`config.mk`:
```
export PLATFORM = asap7
export DESIGN_NAME = operand_sequencer
export DESIGN_NICKNAME = d
export VERILOG_FILES = /design/src/rtl/opseq_pkg.sv /design/src/rtl/opseq_table.sv /design/src/rtl/operand_sequencer.sv
export SDC_FILE = /design/constraint.sdc
export NUM_CORES = 1
export LEC_CHECK = 0
export BUFFER_PORTS_ARGS = -buffer_cell BUFx4_ASAP7_75t_R
export CORE_MARGIN = 1
export CORE_UTILIZATION = 59
export CORNER = BC
export CTS_BUF_LIST = BUFx8_ASAP7_75t_R
export DETAILED_ROUTE_END_ITERATION = 7
export GPL_TIMING_DRIVEN = 0
export HOLD_SLACK_MARGIN = 6.0
export PLACE_DENSITY = 0.88
export SYNTH_ARGS = -nofsm -noshare
export SYNTH_HDL_FRONTEND = slang
export SYNTH_SLANG_ARGS = --single-unit
```
`constraint.sdc`:
```
# times in ps, capacitances in fF
create_clock -name clk -period 545 [get_ports clk]
set_input_delay 54.5 -clock clk [delete_from_list [all_inputs] [get_ports clk]]
set_output_delay 54.5 -clock clk [all_outputs]
set_load 3 [all_outputs]
```
`src/rtl/opseq_pkg.sv`:
```
// Shared constants for the operand sequencer: mode encodings, table words, LFSR seed/taps.
// The LFSR values are only used when OPSEQ_LFSR_EN is defined.
package opseq_pkg;

  typedef enum logic [1:0] {
    MODE_MANUAL = 2'b00,
    MODE_STEP   = 2'b01,
    MODE_AUTO   = 2'b10,
    MODE_HOLD   = 2'b11
  } mode_e;

  localparam logic [63:0] TBL_B1    = 64'h0000_0000_0000_0607;
  localparam logic [31:0] TBL_A7    = 32'h1234_5678;
  localparam logic [31:0] TBL_B7    = 32'h3333_2222;
  localparam logic [31:0] LFSR_SEED = 32'hACE1_2345;

  // Replicate a 32-bit word from the LSB; callers truncate to their width.
  function automatic logic [63:0] rep64(input logic [31:0] v);
    return {v, v};
  endfunction

  // Galois (right-shift) tap masks; odd widths fall back to a top+bottom mask.
  function automatic logic [63:0] lfsr_taps(input int unsigned w);
    case (w)
      16:      return 64'h0000_0000_0000_B400;
      24:      return 64'h0000_0000_00E1_0000;
      32:      return 64'h0000_0000_8020_0003;
      48:      return 64'h0000_B400_0000_0000;
      64:      return 64'hD800_0000_0000_0000;
      default: return (64'd1 << (w - 1)) | 64'd1;
    endcase
  endfunction

endpackage

```
`src/rtl/opseq_table.sv`:
```
// Combinational 8-entry operand ROM, indexed by idx, parametrised on WIDTH.
module opseq_table
  import opseq_pkg::*;
#(
  parameter int WIDTH = 32
) (
  input  logic [2:0]       idx,
  output logic [WIDTH-1:0] a,
  output logic [WIDTH-1:0] b
);

  localparam logic [WIDTH-1:0] MIN_V  = {1'b1, {(WIDTH-1){1'b0}}};
  localparam logic [WIDTH-1:0] MAX_V  = ~MIN_V;
  localparam logic [WIDTH-1:0] ONES_V = '1;

  always_comb begin
    a = '0;
    b = '0;
    case (idx)
      3'd0: begin a = '0;           b = '0;                   end
      3'd1: begin a = WIDTH'(3);    b = WIDTH'(TBL_B1);       end
      3'd2: begin a = MIN_V;        b = MIN_V;                end
      3'd3: begin a = MAX_V;        b = MAX_V;                end
      3'd4: begin a = ONES_V;       b = ONES_V;               end
      3'd5: begin a = MIN_V;        b = ONES_V;               end
      3'd6: begin a = ONES_V;       b = MIN_V;                end
      3'd7: begin a = WIDTH'(rep64(TBL_A7)); b = WIDTH'(rep64(TBL_B7)); end
      default: begin a = '0;        b = '0;                   end
    endcase
  end

endmodule

```
`src/rtl/operand_sequencer.sv`:
```
// Presents (A,B) operand pairs from a fixed table under MANUAL/STEP/AUTO/HOLD control with a
// valid/ready handshake. Define OPSEQ_LFSR_EN to turn mode 11 into RANDOM (LFSR-driven operands).
module operand_sequencer
  import opseq_pkg::*;
#(
  parameter int WIDTH  = 32,
  parameter int PERIOD = 25_000_000
) (
  input  logic             clk,
  input  logic             rst,
  input  logic [1:0]       mode,
  input  logic [2:0]       sel,
  input  logic             step,
  input  logic             out_ready,
  output logic [WIDTH-1:0] A,
  output logic [WIDTH-1:0] B,
  output logic [2:0]       idx,
  output logic             out_valid,
  output logic             wrap
);

  localparam int unsigned   TW    = (PERIOD > 2) ? $clog2(PERIOD) : 1;
  localparam logic [TW-1:0] TLAST = TW'(PERIOD - 1);

  mode_e            mode_in, mode_q;
  logic [TW-1:0]    timer_q, timer_d;
  logic             pending_q, pending_d;
  logic             step_q, step_rise;
  logic             blocked, mode_change, timed, rnd;
  logic             load, advance;
  logic [2:0]       load_idx, idx_d;
  logic [WIDTH-1:0] tbl_a, tbl_b, a_d, b_d;
  logic             valid_d, wrap_d;

  assign mode_in     = mode_e'(mode);
  assign step_rise   = step & ~step_q;
  assign blocked     = out_valid & ~out_ready;
  assign mode_change = mode_in != mode_q;
  assign load_idx    = (mode_in == MODE_MANUAL) ? sel : idx + 3'd1;

`ifdef OPSEQ_LFSR_EN
  localparam logic [WIDTH-1:0] TAPS = WIDTH'(lfsr_taps(WIDTH));
  localparam logic [WIDTH-1:0] SEED = WIDTH'(rep64(LFSR_SEED));
  localparam int unsigned      HALF = WIDTH / 2;
  logic [WIDTH-1:0] lfsr_q, lfsr_d;
  assign rnd = mode_in == MODE_HOLD;
`else
  assign rnd = 1'b0;
`endif
  assign timed = (mode_in == MODE_AUTO) | rnd;

  opseq_table #(.WIDTH(WIDTH)) u_table (
    .idx (load_idx),
    .a   (tbl_a),
    .b   (tbl_b)
  );

  always_comb begin
    idx_d     = idx;
    a_d       = A;
    b_d       = B;
    valid_d   = out_valid;
    wrap_d    = 1'b0;
    timer_d   = timer_q;
    pending_d = pending_q;
    load      = 1'b0;
    advance   = 1'b0;
`ifdef OPSEQ_LFSR_EN
    lfsr_d    = lfsr_q;
`endif
    // A mode change only resets the timer/pending state; the new mode acts from the next cycle.
    if (mode_change) begin
      timer_d   = '0;
      pending_d = 1'b0;
    end else begin
      if (!timed) begin
        timer_d = '0;
      end else if (!blocked) begin
        if (timer_q == TLAST) begin
          timer_d = '0;
          load    = 1'b1;
          advance = 1'b1;
        end else begin
          timer_d = timer_q + TW'(1);
        end
      end
      if (mode_in != MODE_STEP) begin
        pending_d = 1'b0;
      end else if (blocked) begin
        if (step_rise) pending_d = 1'b1;
      end else begin
        pending_d = 1'b0;
        if (step_rise || pending_q) begin
          load    = 1'b1;
          advance = 1'b1;
        end
      end
      if (mode_in == MODE_MANUAL && !blocked && sel != idx) load = 1'b1;
    end

`ifdef OPSEQ_LFSR_EN
    if (load && rnd) begin
      valid_d = 1'b1;
      idx_d   = 3'd7;
      a_d     = lfsr_q;
      b_d     = (lfsr_q << HALF) | (lfsr_q >> (WIDTH - HALF));
      lfsr_d  = lfsr_q[0] ? ((lfsr_q >> 1) ^ TAPS) : (lfsr_q >> 1);
    end else
`endif
    if (load) begin
      valid_d = 1'b1;
      idx_d   = load_idx;
      a_d     = tbl_a;
      b_d     = tbl_b;
      wrap_d  = advance && (idx == 3'd7);
    end else if (out_valid && out_ready) begin
      valid_d = 1'b0;
    end
  end

  // Tracks mode even during reset so a mode held across reset is not seen as a change.
  always_ff @(posedge clk) begin
    mode_q <= mode_in;
  end

  always_ff @(posedge clk) begin
    if (rst) begin
      idx       <= '0;
      A         <= '0;
      B         <= '0;
      out_valid <= 1'b0;
      wrap      <= 1'b0;
      timer_q   <= '0;
      pending_q <= 1'b0;
      step_q    <= 1'b0;
`ifdef OPSEQ_LFSR_EN
      lfsr_q    <= SEED;
`endif
    end else begin
      idx       <= idx_d;
      A         <= a_d;
      B         <= b_d;
      out_valid <= valid_d;
      wrap      <= wrap_d;
      timer_q   <= timer_d;
      pending_q <= pending_d;
      step_q    <= step;
`ifdef OPSEQ_LFSR_EN
      lfsr_q    <= lfsr_d;
`endif
    end
  end

endmodule

```
==> results of run 1 <==
## cell usage in the layout, fill, tap and decap left out
cell type	netlist	layout
BUFx4_ASAP7_75t_R	0	76
BUFx2_ASAP7_75t_R	69	69
DFFHQNx1_ASAP7_75t_R	42	42
INVx1_ASAP7_75t_R	20	21
OR3x1_ASAP7_75t_R	21	21
AND3x1_ASAP7_75t_R	16	16
AND2x2_ASAP7_75t_R	16	16
XOR2x2_ASAP7_75t_R	15	15
NAND2x1_ASAP7_75t_R	14	14
OA211x2_ASAP7_75t_R	14	14
OR4x1_ASAP7_75t_R	11	11
OAI21x1_ASAP7_75t_R	9	9
AOI211x1_ASAP7_75t_R	9	9
OA21x2_ASAP7_75t_R	8	8
NOR2x1_ASAP7_75t_R	7	7
OR5x1_ASAP7_75t_R	7	7
OR2x2_ASAP7_75t_R	6	6
BUFx8_ASAP7_75t_R	0	6
AO21x1_ASAP7_75t_R	5	5
XNOR2x2_ASAP7_75t_R	4	4
OR4x2_ASAP7_75t_R	2	2
BUFx6f_ASAP7_75t_R	2	2
AOI21x1_ASAP7_75t_R	2	2
BUFx3_ASAP7_75t_R	1	1
NOR3x1_ASAP7_75t_R	1	1
AO211x2_ASAP7_75t_R	1	1
AO31x2_ASAP7_75t_R	1	1
AND5x1_ASAP7_75t_R	1	1
AO21x2_ASAP7_75t_R	1	1
AO32x1_ASAP7_75t_R	1	1
INVx2_ASAP7_75t_R	0	1
## routing by layer
layer / part of all wire / routed length, microns
M2: 0.35 / 252
M3: 0.51 / 361
M4: 0.097 / 69
M5: 0.042 / 30
M6: 0 / 0
M7: 0 / 0
## worst paths after layout
kind	to	slack [ps]	depth (start not counted)
worst min-delay path	mode_q[1]	24	1
worst min register to register	timer_q[5]	45	2
worst max-delay path	A[30]	299	6
worst max register to register	A[30]	299	6
## sequential cells by signal (all words and copies together), names as in the netlist
| name | flops |
|---|---|
| wrap | 1 |
| B | 4 |
| timer_q | 25 |
| out_valid | 1 |
| mode_q | 2 |
| idx | 3 |
| A | 4 |
| pending_q | 1 |
| step_q | 1 |
## critical path, cell delays in order, from the launching register on
cell and delay [ps]:
DFFHQNx1_ASAP7_75t_R 46, OR4x2_ASAP7_75t_R 43, OR5x1_ASAP7_75t_R 39, OR5x1_ASAP7_75t_R 45, BUFx6f_ASAP7_75t_R 21, OA211x2_ASAP7_75t_R 24, AOI211x1_ASAP7_75t_R 11
## per-stage QoR
step / power, mW / cell area [sq um] / worst slack [ps] / std cells
detailed placement: 0.194 / 46.9 / 295 / 440
floorplan: 0.169 / 37.5 / 317 / 306
finish: 0.280 / 48.1 / 299 / 448
CTS: 0.281 / 48.1 / 302 / 448
global placement: 0.193 / 46.9 / 296 / 440
global route: 0.286 / 48.1 / 296 / 448
## cells by family (layout without fill, tap and decap cells)
group,count (synthesis),count (layout),share of synthesized area
AOI/OAI and AO/OA,51,51,0.172
buffers and inverters,92,176,0.168
DFF,42,42,0.327
and+or+nand+nor,102,102,0.252
xor gates and xnor gates,19,19,0.0814
## synth_stat cells
master                instances
BUFx2_ASAP7_75t_R            69
DFFHQNx1_ASAP7_75t_R         42
OR3x1_ASAP7_75t_R            21
INVx1_ASAP7_75t_R            20
AND2x2_ASAP7_75t_R           16
AND3x1_ASAP7_75t_R           16
XOR2x2_ASAP7_75t_R           15
NAND2x1_ASAP7_75t_R          14
OA211x2_ASAP7_75t_R          14
OR4x1_ASAP7_75t_R            11
AOI211x1_ASAP7_75t_R          9
OAI21x1_ASAP7_75t_R           9
OA21x2_ASAP7_75t_R            8
NOR2x1_ASAP7_75t_R            7
OR5x1_ASAP7_75t_R             7
OR2x2_ASAP7_75t_R             6
AO21x1_ASAP7_75t_R            5
XNOR2x2_ASAP7_75t_R           4
AOI21x1_ASAP7_75t_R           2
BUFx6f_ASAP7_75t_R            2
OR4x2_ASAP7_75t_R             2
AND5x1_ASAP7_75t_R            1
AO211x2_ASAP7_75t_R           1
AO21x2_ASAP7_75t_R            1
AO31x2_ASAP7_75t_R            1
AO32x1_ASAP7_75t_R            1
BUFx3_ASAP7_75t_R             1
NOR3x1_ASAP7_75t_R            1
## area by class of cell
cell class,count,area share
clock buffer,6,0.0218
timing repair buffer,76,0.161
tap,58,0.0352
buffer,72,0.113
inverter,20,0.0182
sequential,42,0.255
clock inverter,2,0.00212
multi-input combinational,172,0.394
## where the power goes
group          switching [mW]  internal (mW)
registers             0.00140          0.119
logic                  0.0315         0.0372
clock network          0.0396         0.0508
==> results, run 1 <==
- The run finished with clean final reports.
- In the global route stage, M4 resource usage came out at 0.0296.
- The synthesized design contains 42 register bits.
- The synthesized netlist contains 28 unique library cells.
- Measured along the x axis, the die boundary spans 9.97 microns.
- The total detailed-routing wirelength is 714 microns.
- After clock tree synthesis, the setup repair step added 0 buffers.
- The initialized floorplan defines 29 standard-cell rows.
- The maximum clock rate is 4.07 GHz.
- The share of cells above drive strength 1 is 0.572.
- The first global-routing pass estimated 1140 microns of wire.
- The core outline area is 62.2 sq um.
- The cell sitting at the root of the clock tree is a BUFx8_ASAP7_75t_R.
- The share of the Yosys chip area taken by registers is 0.327.
- The busiest layer in global routing is M3.
- Once detail routing completed, the nets flagged for antenna violations numbered 0.
- The count of endpoints failing hold in the final timing report was 0.
- For this run, the number of Yosys warnings is 1.
- The worst hold path belongs to the class primary input to register.
- For this run, the total global-route usage over all layers was measured as 0.0879.
- The multi-input combinational cells in the finished layout cover a total of 18.9 sq um.
- The M2 routing resource usage after global routing is 0.171.
- Entering global routing, the biggest net connects 17 pins.
- The tool flagged a number of max-cap violations equal to 0.
- The startpoint identified for the worst register-to-register timing path is timer_q[0].
- After filler insertion, the fill cell instance count of the layout stands at 313.
- The per-instance average area after synthesis is 0.122 sq um.
- The aggregate global routing overflow is 0.
- The hold buffer count at cts is 0.
- The DRC violation total after the first TritonRoute iteration is 72.
- The final critical delay including setup and external delays is 246 ps.
- The clock latency reported for the late side of the worst-skew pair is 37 ps.
- Power spread over the standard cell area amounts to 5830 nW/um^2.
- The final net count is 398.
- The startpoint-to-endpoint class of the critical path is register to register.
- Gates resized during post-CTS repair numbered 0.
- The critical path startpoint is timer_q[0].
- The iteration count of the initial detailed-routing pass is 3.
- The fraction of M3 tracks used by global routing is 0.192.
- Routability-driven placement finished with a final weighted congestion of 0.530.
- The via count of the first global-routing pass came to 2625.
- CTS saw 42 sinks.
- Summing over every cut layer, the via total after detailed routing is 2839.
- For this configuration, the core starts out at a cell density of 0.603.
- The total count of max-transition violations in the final report was 0.
- Ranked by total cell area, the synthesized netlist is headed by DFFHQNx1_ASAP7_75t_R, BUFx2_ASAP7_75t_R, XOR2x2_ASAP7_75t_R.
- At the pin with the least slew margin, the transition time is 67.6 ps.
- The cell accounting for the most synthesized area is DFFHQNx1_ASAP7_75t_R.
- Clock-pin slew was measured on the worst setup and hold paths at 13 ps.
- At the worst endpoint, the required time is 569 ps.
- In this run the worst path has a maximum fanout of 10.
- Setup repair after global routing left no endpoint under its margin.
- The startpoint kind of the worst setup timing path is a register.
- The total negative slack for setup checks is 0 ps.
- After detailed routing, the average wire length per cell comes to 1.59 microns.
- The detailed-placement wirelength estimate is 583 microns.
- Measured on the finished design, the core utilization comes to 0.773.
- The share of the clock period used by the worst path after layout is 0.450.
- The full die area is 99.3 sq um.
- Using the TritonRoute via totals, the vias-per-cell ratio works out to 6.34.
- The final-report setup violation count is 0.
- Counting every instance in the synthesized netlist gives 306.
- The number of buffers between clock root and the deepest sink is 2.
- The H-tree was split into 2 levels.
- The sort of element at the end of the critical path is a register.
- TritonCTS built the clock tree.
- The worst voltage drop across the vdd grid is 1.78 mV.
- The critical path arrival is 269 ps.
- The number of buffers inserted during clock tree synthesis is 5.
- The post-route DRC violation count is 0.
- During placement, the flow inserted port buffers numbering 76.
- The boundary pin count is 78.
- The synthesized net count is 315.
- The worst-case clock skew is 2.52 ps.
- The number of antenna diodes in the final layout is 0.
- The floorplan step set the die height to 9.97 microns.
- The leakage power is 33.3 nW.
- The area of the mapped netlist is 37.5 sq um.
- From synthesis to final layout, the design area changed by 28.3%.
- The relative slew slack is 0.789.
- The top cell type's share of synthesized area is 0.327.
- The final hold slack is 23.7 ps.
- The hold path startpoint is mode[1].
- The area of all sequential standard cells is 12.2 sq um.
No activity file was read; power rests on OpenSTA's default activity.
==> run 2, diff against run 1 <==
--- a/config.mk
+++ b/config.mk
@@ -7,13 +7,13 @@
 export LEC_CHECK = 0
 export BUFFER_PORTS_ARGS = -buffer_cell BUFx4_ASAP7_75t_R
 export CORE_MARGIN = 1
-export CORE_UTILIZATION = 59
+export CORE_UTILIZATION = 50
 export CORNER = BC
 export CTS_BUF_LIST = BUFx8_ASAP7_75t_R
 export DETAILED_ROUTE_END_ITERATION = 7
 export GPL_TIMING_DRIVEN = 0
 export HOLD_SLACK_MARGIN = 6.0
-export PLACE_DENSITY = 0.88
+export PLACE_DENSITY = 0.8
 export SYNTH_ARGS = -nofsm -noshare
 export SYNTH_HDL_FRONTEND = slang
 export SYNTH_SLANG_ARGS = --single-unit
==> constraint.sdc (replaced) <==
# times in ps, capacitances in fF
create_clock -name clk -period 200 [get_ports clk]
set_input_delay 20 -clock clk [delete_from_list [all_inputs] [get_ports clk]]
set_output_delay 20 -clock clk [all_outputs]
set_load 3 [all_outputs]
==> run 2 against run 1 <==
Compared with the run above:
- total power rose to 2.7 times the previous value
- global-route usage is 0.51 points lower
- combinational power increased to 2.8 times the previous value
- wire length is 11% higher
- first-iteration DRC count decreased by 14%
- sequential power grew to 2.7 times the previous value
- clock-buffer cell count decreased by 1
- cell area up 7.1%
- worst setup slack worse by 320 ps
- critical path type unchanged
- die area grew 14%
- the flow now finishes with violations (setup timing)
==> results, run 2 (synthesis results as in run 1) <==
- The flow ran to the end, but the final reports show violations.
- The checks that failed: setup timing.
- After detailed routing, the average wire length per cell comes to 1.64 microns.
- The total area inside the core boundary comes to 71.9 sq um.
- In the final layout, the registers with the most flip-flops are timer_q x25, A x4, B x4.
- The all-layer global routing usage is 0.0828.
- In this run the critical register-to-register path is launched from timer_q[3].
- The count of endpoints failing hold in the final timing report came to 0.
- The critical path arrival is 247 ps.
- The total negative slack for setup checks is -222 ps.
- The number of buffers inserted during clock tree synthesis is 5.
- The TritonCTS clock tree is done.
- Clock-pin slew was measured on the worst setup and hold paths at 14 ps.
- In the layout the commonest cells are BUFx4_ASAP7_75t_R, BUFx2_ASAP7_75t_R, DFFHQNx1_ASAP7_75t_R.
- The critical path startpoint is timer_q[3].
- The area after detailed placement is 47.1 sq um.
- The routed design has 791 microns of wire.
- For flop-to-flop paths, the worst setup slack is -18 ps.
- Max-cap violations in this run came to 0.
- STA classifies the critical path startpoint as a register.
- The startpoint identified for the worst hold timing path is rst.
- The per-cell via count in the routed design is 6.27.
- The type of the tightest min-delay check is primary input to register.
- In the final layout, the share of cells above drive strength 1 is 0.619.
- The final-report setup violation count is 21.
- The layout-stage area growth over the synthesis result is 37.4%.
- The detailed-placement wirelength estimate is 575 microns.
- The final hold slack is 10.9 ps.
- The clock drives 42 sinks.
- The share of the clock period used by the worst path after layout is 1.09.
- The power per standard cell area is 14800 nW/um^2.
- Leaving out fill and tap cells, the most frequent cell in the layout is BUFx4_ASAP7_75t_R.
- For this block, the initial DRC count from the detailed router was 62.
- The endpoint of the worst-slack reg-to-reg timing path is timer_q[12].
- The total count of max-transition violations in the final report is 0.
- At the end of the flow, the number of nets in the layout was 428.
- The design draws 763 uW.
- The worst-case reg-to-reg path depth is 7.
- After the flow finishes, the layout carries non-filler instances totaling 482.
- The initial core utilization is 0.521.
- Setup repair after global routing could not meet its margin everywhere.
- During placement, the flow inserted port buffers numbering 76.
- The overall die height is 10.7 microns.
- The post-placement setup slack is -36.5 ps.
- The H-tree generated during clock tree synthesis spans 2 levels.
- The die is 10.7 microns wide.
- The first global-routing pass estimated 1230 microns of wire.
- The register with the most flip-flops in the final layout is timer_q.
- For this run, the detailed router's first-pass iteration total came to 4.
- The maximum clock rate is 4.59 GHz.
- The count of nets left with antenna violations once routing finished came out at 0.
- The area of all placed cells without fillers is 51.5 sq um.
- The number of buffers between clock root and the deepest sink is 2.
- The full die area is 114 sq um.
- For this run, design rule violations remaining after detail routing come to 0.
- The instance count after placement with tap cells included is 444.
- The clock latency reported for the late side of the worst-skew pair is 37 ps.
- STA classifies the critical path endpoint as a register.
- The boundary pin count is 78.
- The leakage power is 38.7 nW.
- The aggregate global routing overflow is 0.
- Along the worst path, the maximum fanout reaches 5.
- The number of cells on the worst hold path is 3.
- For the pin with the worst max-slew slack, the measured transition is 65.6 ps.
- The via total after detailed routing is 3022.
- The total inserted antenna cells is 0.
- After floorplanning, the core was divided into 31 placement rows.
- By startpoint and endpoint, the worst setup path is classified as register to register.
- The congestion estimate from routability-driven global placement came to 0.578.
- Headroom to the max-slew limit came out at 0.795.
- The worst hold path endpoint is pending_q.
- The worst-case clock skew is 2.40 ps.
- The register with the most flip-flops in the layout has 25 of them.
- The final critical-path setup slack is -17.7 ps.
- The via count of the first global-routing pass is 2663.
- The final critical delay including setup and external delays is 218 ps.
- The CTS root buffer is BUFx8_ASAP7_75t_R.
- The data required time of the worst path is 230 ps.
- The worst voltage drop across the vdd grid is 5.10 mV.
- Entering global routing, the biggest net connects 17 pins.
- Measured on the finished design, the core utilization comes to 0.716.
run 2: critical path: stages, from the launching register on:
cell                  delay, ps
DFFHQNx1_ASAP7_75t_R         41
OR4x2_ASAP7_75t_R            38
BUFx3_ASAP7_75t_R            16
BUFx6f_ASAP7_75t_R           12
OR4x2_ASAP7_75t_R            34
OR3x1_ASAP7_75t_R            28
XOR2x2_ASAP7_75t_R           25
AND2x2_ASAP7_75t_R           14
run 2: worst max path at each step:
| stage | cells after the start | slack [ps] | endpoint |
|---|---|---|---|
| floorplan | 6 | -21 | out_valid |
| global placement | 6 | -34 | out_valid |
| detailed placement | 6 | -37 | out_valid |
| CTS | 6 | -16 | B[30] |
| global route | 6 | -24 | B[30] |
| finish | 7 | -18 | timer_q[12] |
run 2: timing repair:
action / in CTS / in global routing
pin swaps: 6 / 13
gates cloned: 0 / 1
hold endpoints to repair: 3 / 0
hold buffers: 5 / 0
endpoints found under the setup margin: 26 / 27
setup buffers: 18 / 6
gates resized for setup: 5 / 13
run 2: where the power goes:
group / internal, mW / switching [mW]
clock: 0.122 / 0.119
sequential: 0.325 / 0.00375
combinational: 0.104 / 0.0876
total: 0.552 / 0.211
run 2: final cells by class:
type                    instances  area, sq um
fillers                       363         20.4
inverters                      20        0.875
plain buffers                  72         5.55
flip-flops and latches         42         12.3
clock buffers                   5        0.875
clock inverters                 3        0.248
repair buffers                106         10.5
multi-input cells             172         19.3
well taps                      62         1.81
run 2: metal layers:
metal | up-vias | global-route usage | routed length (microns)
M7 | - | 0 | 0
M6 | 0 | 0 | 0
M5 | 0 | 0.0214 | 19
M4 | 29 | 0.0285 | 97
M3 | 208 | 0.149 | 356
M2 | 1568 | 0.206 | 317
M1 | 1217 | - | -
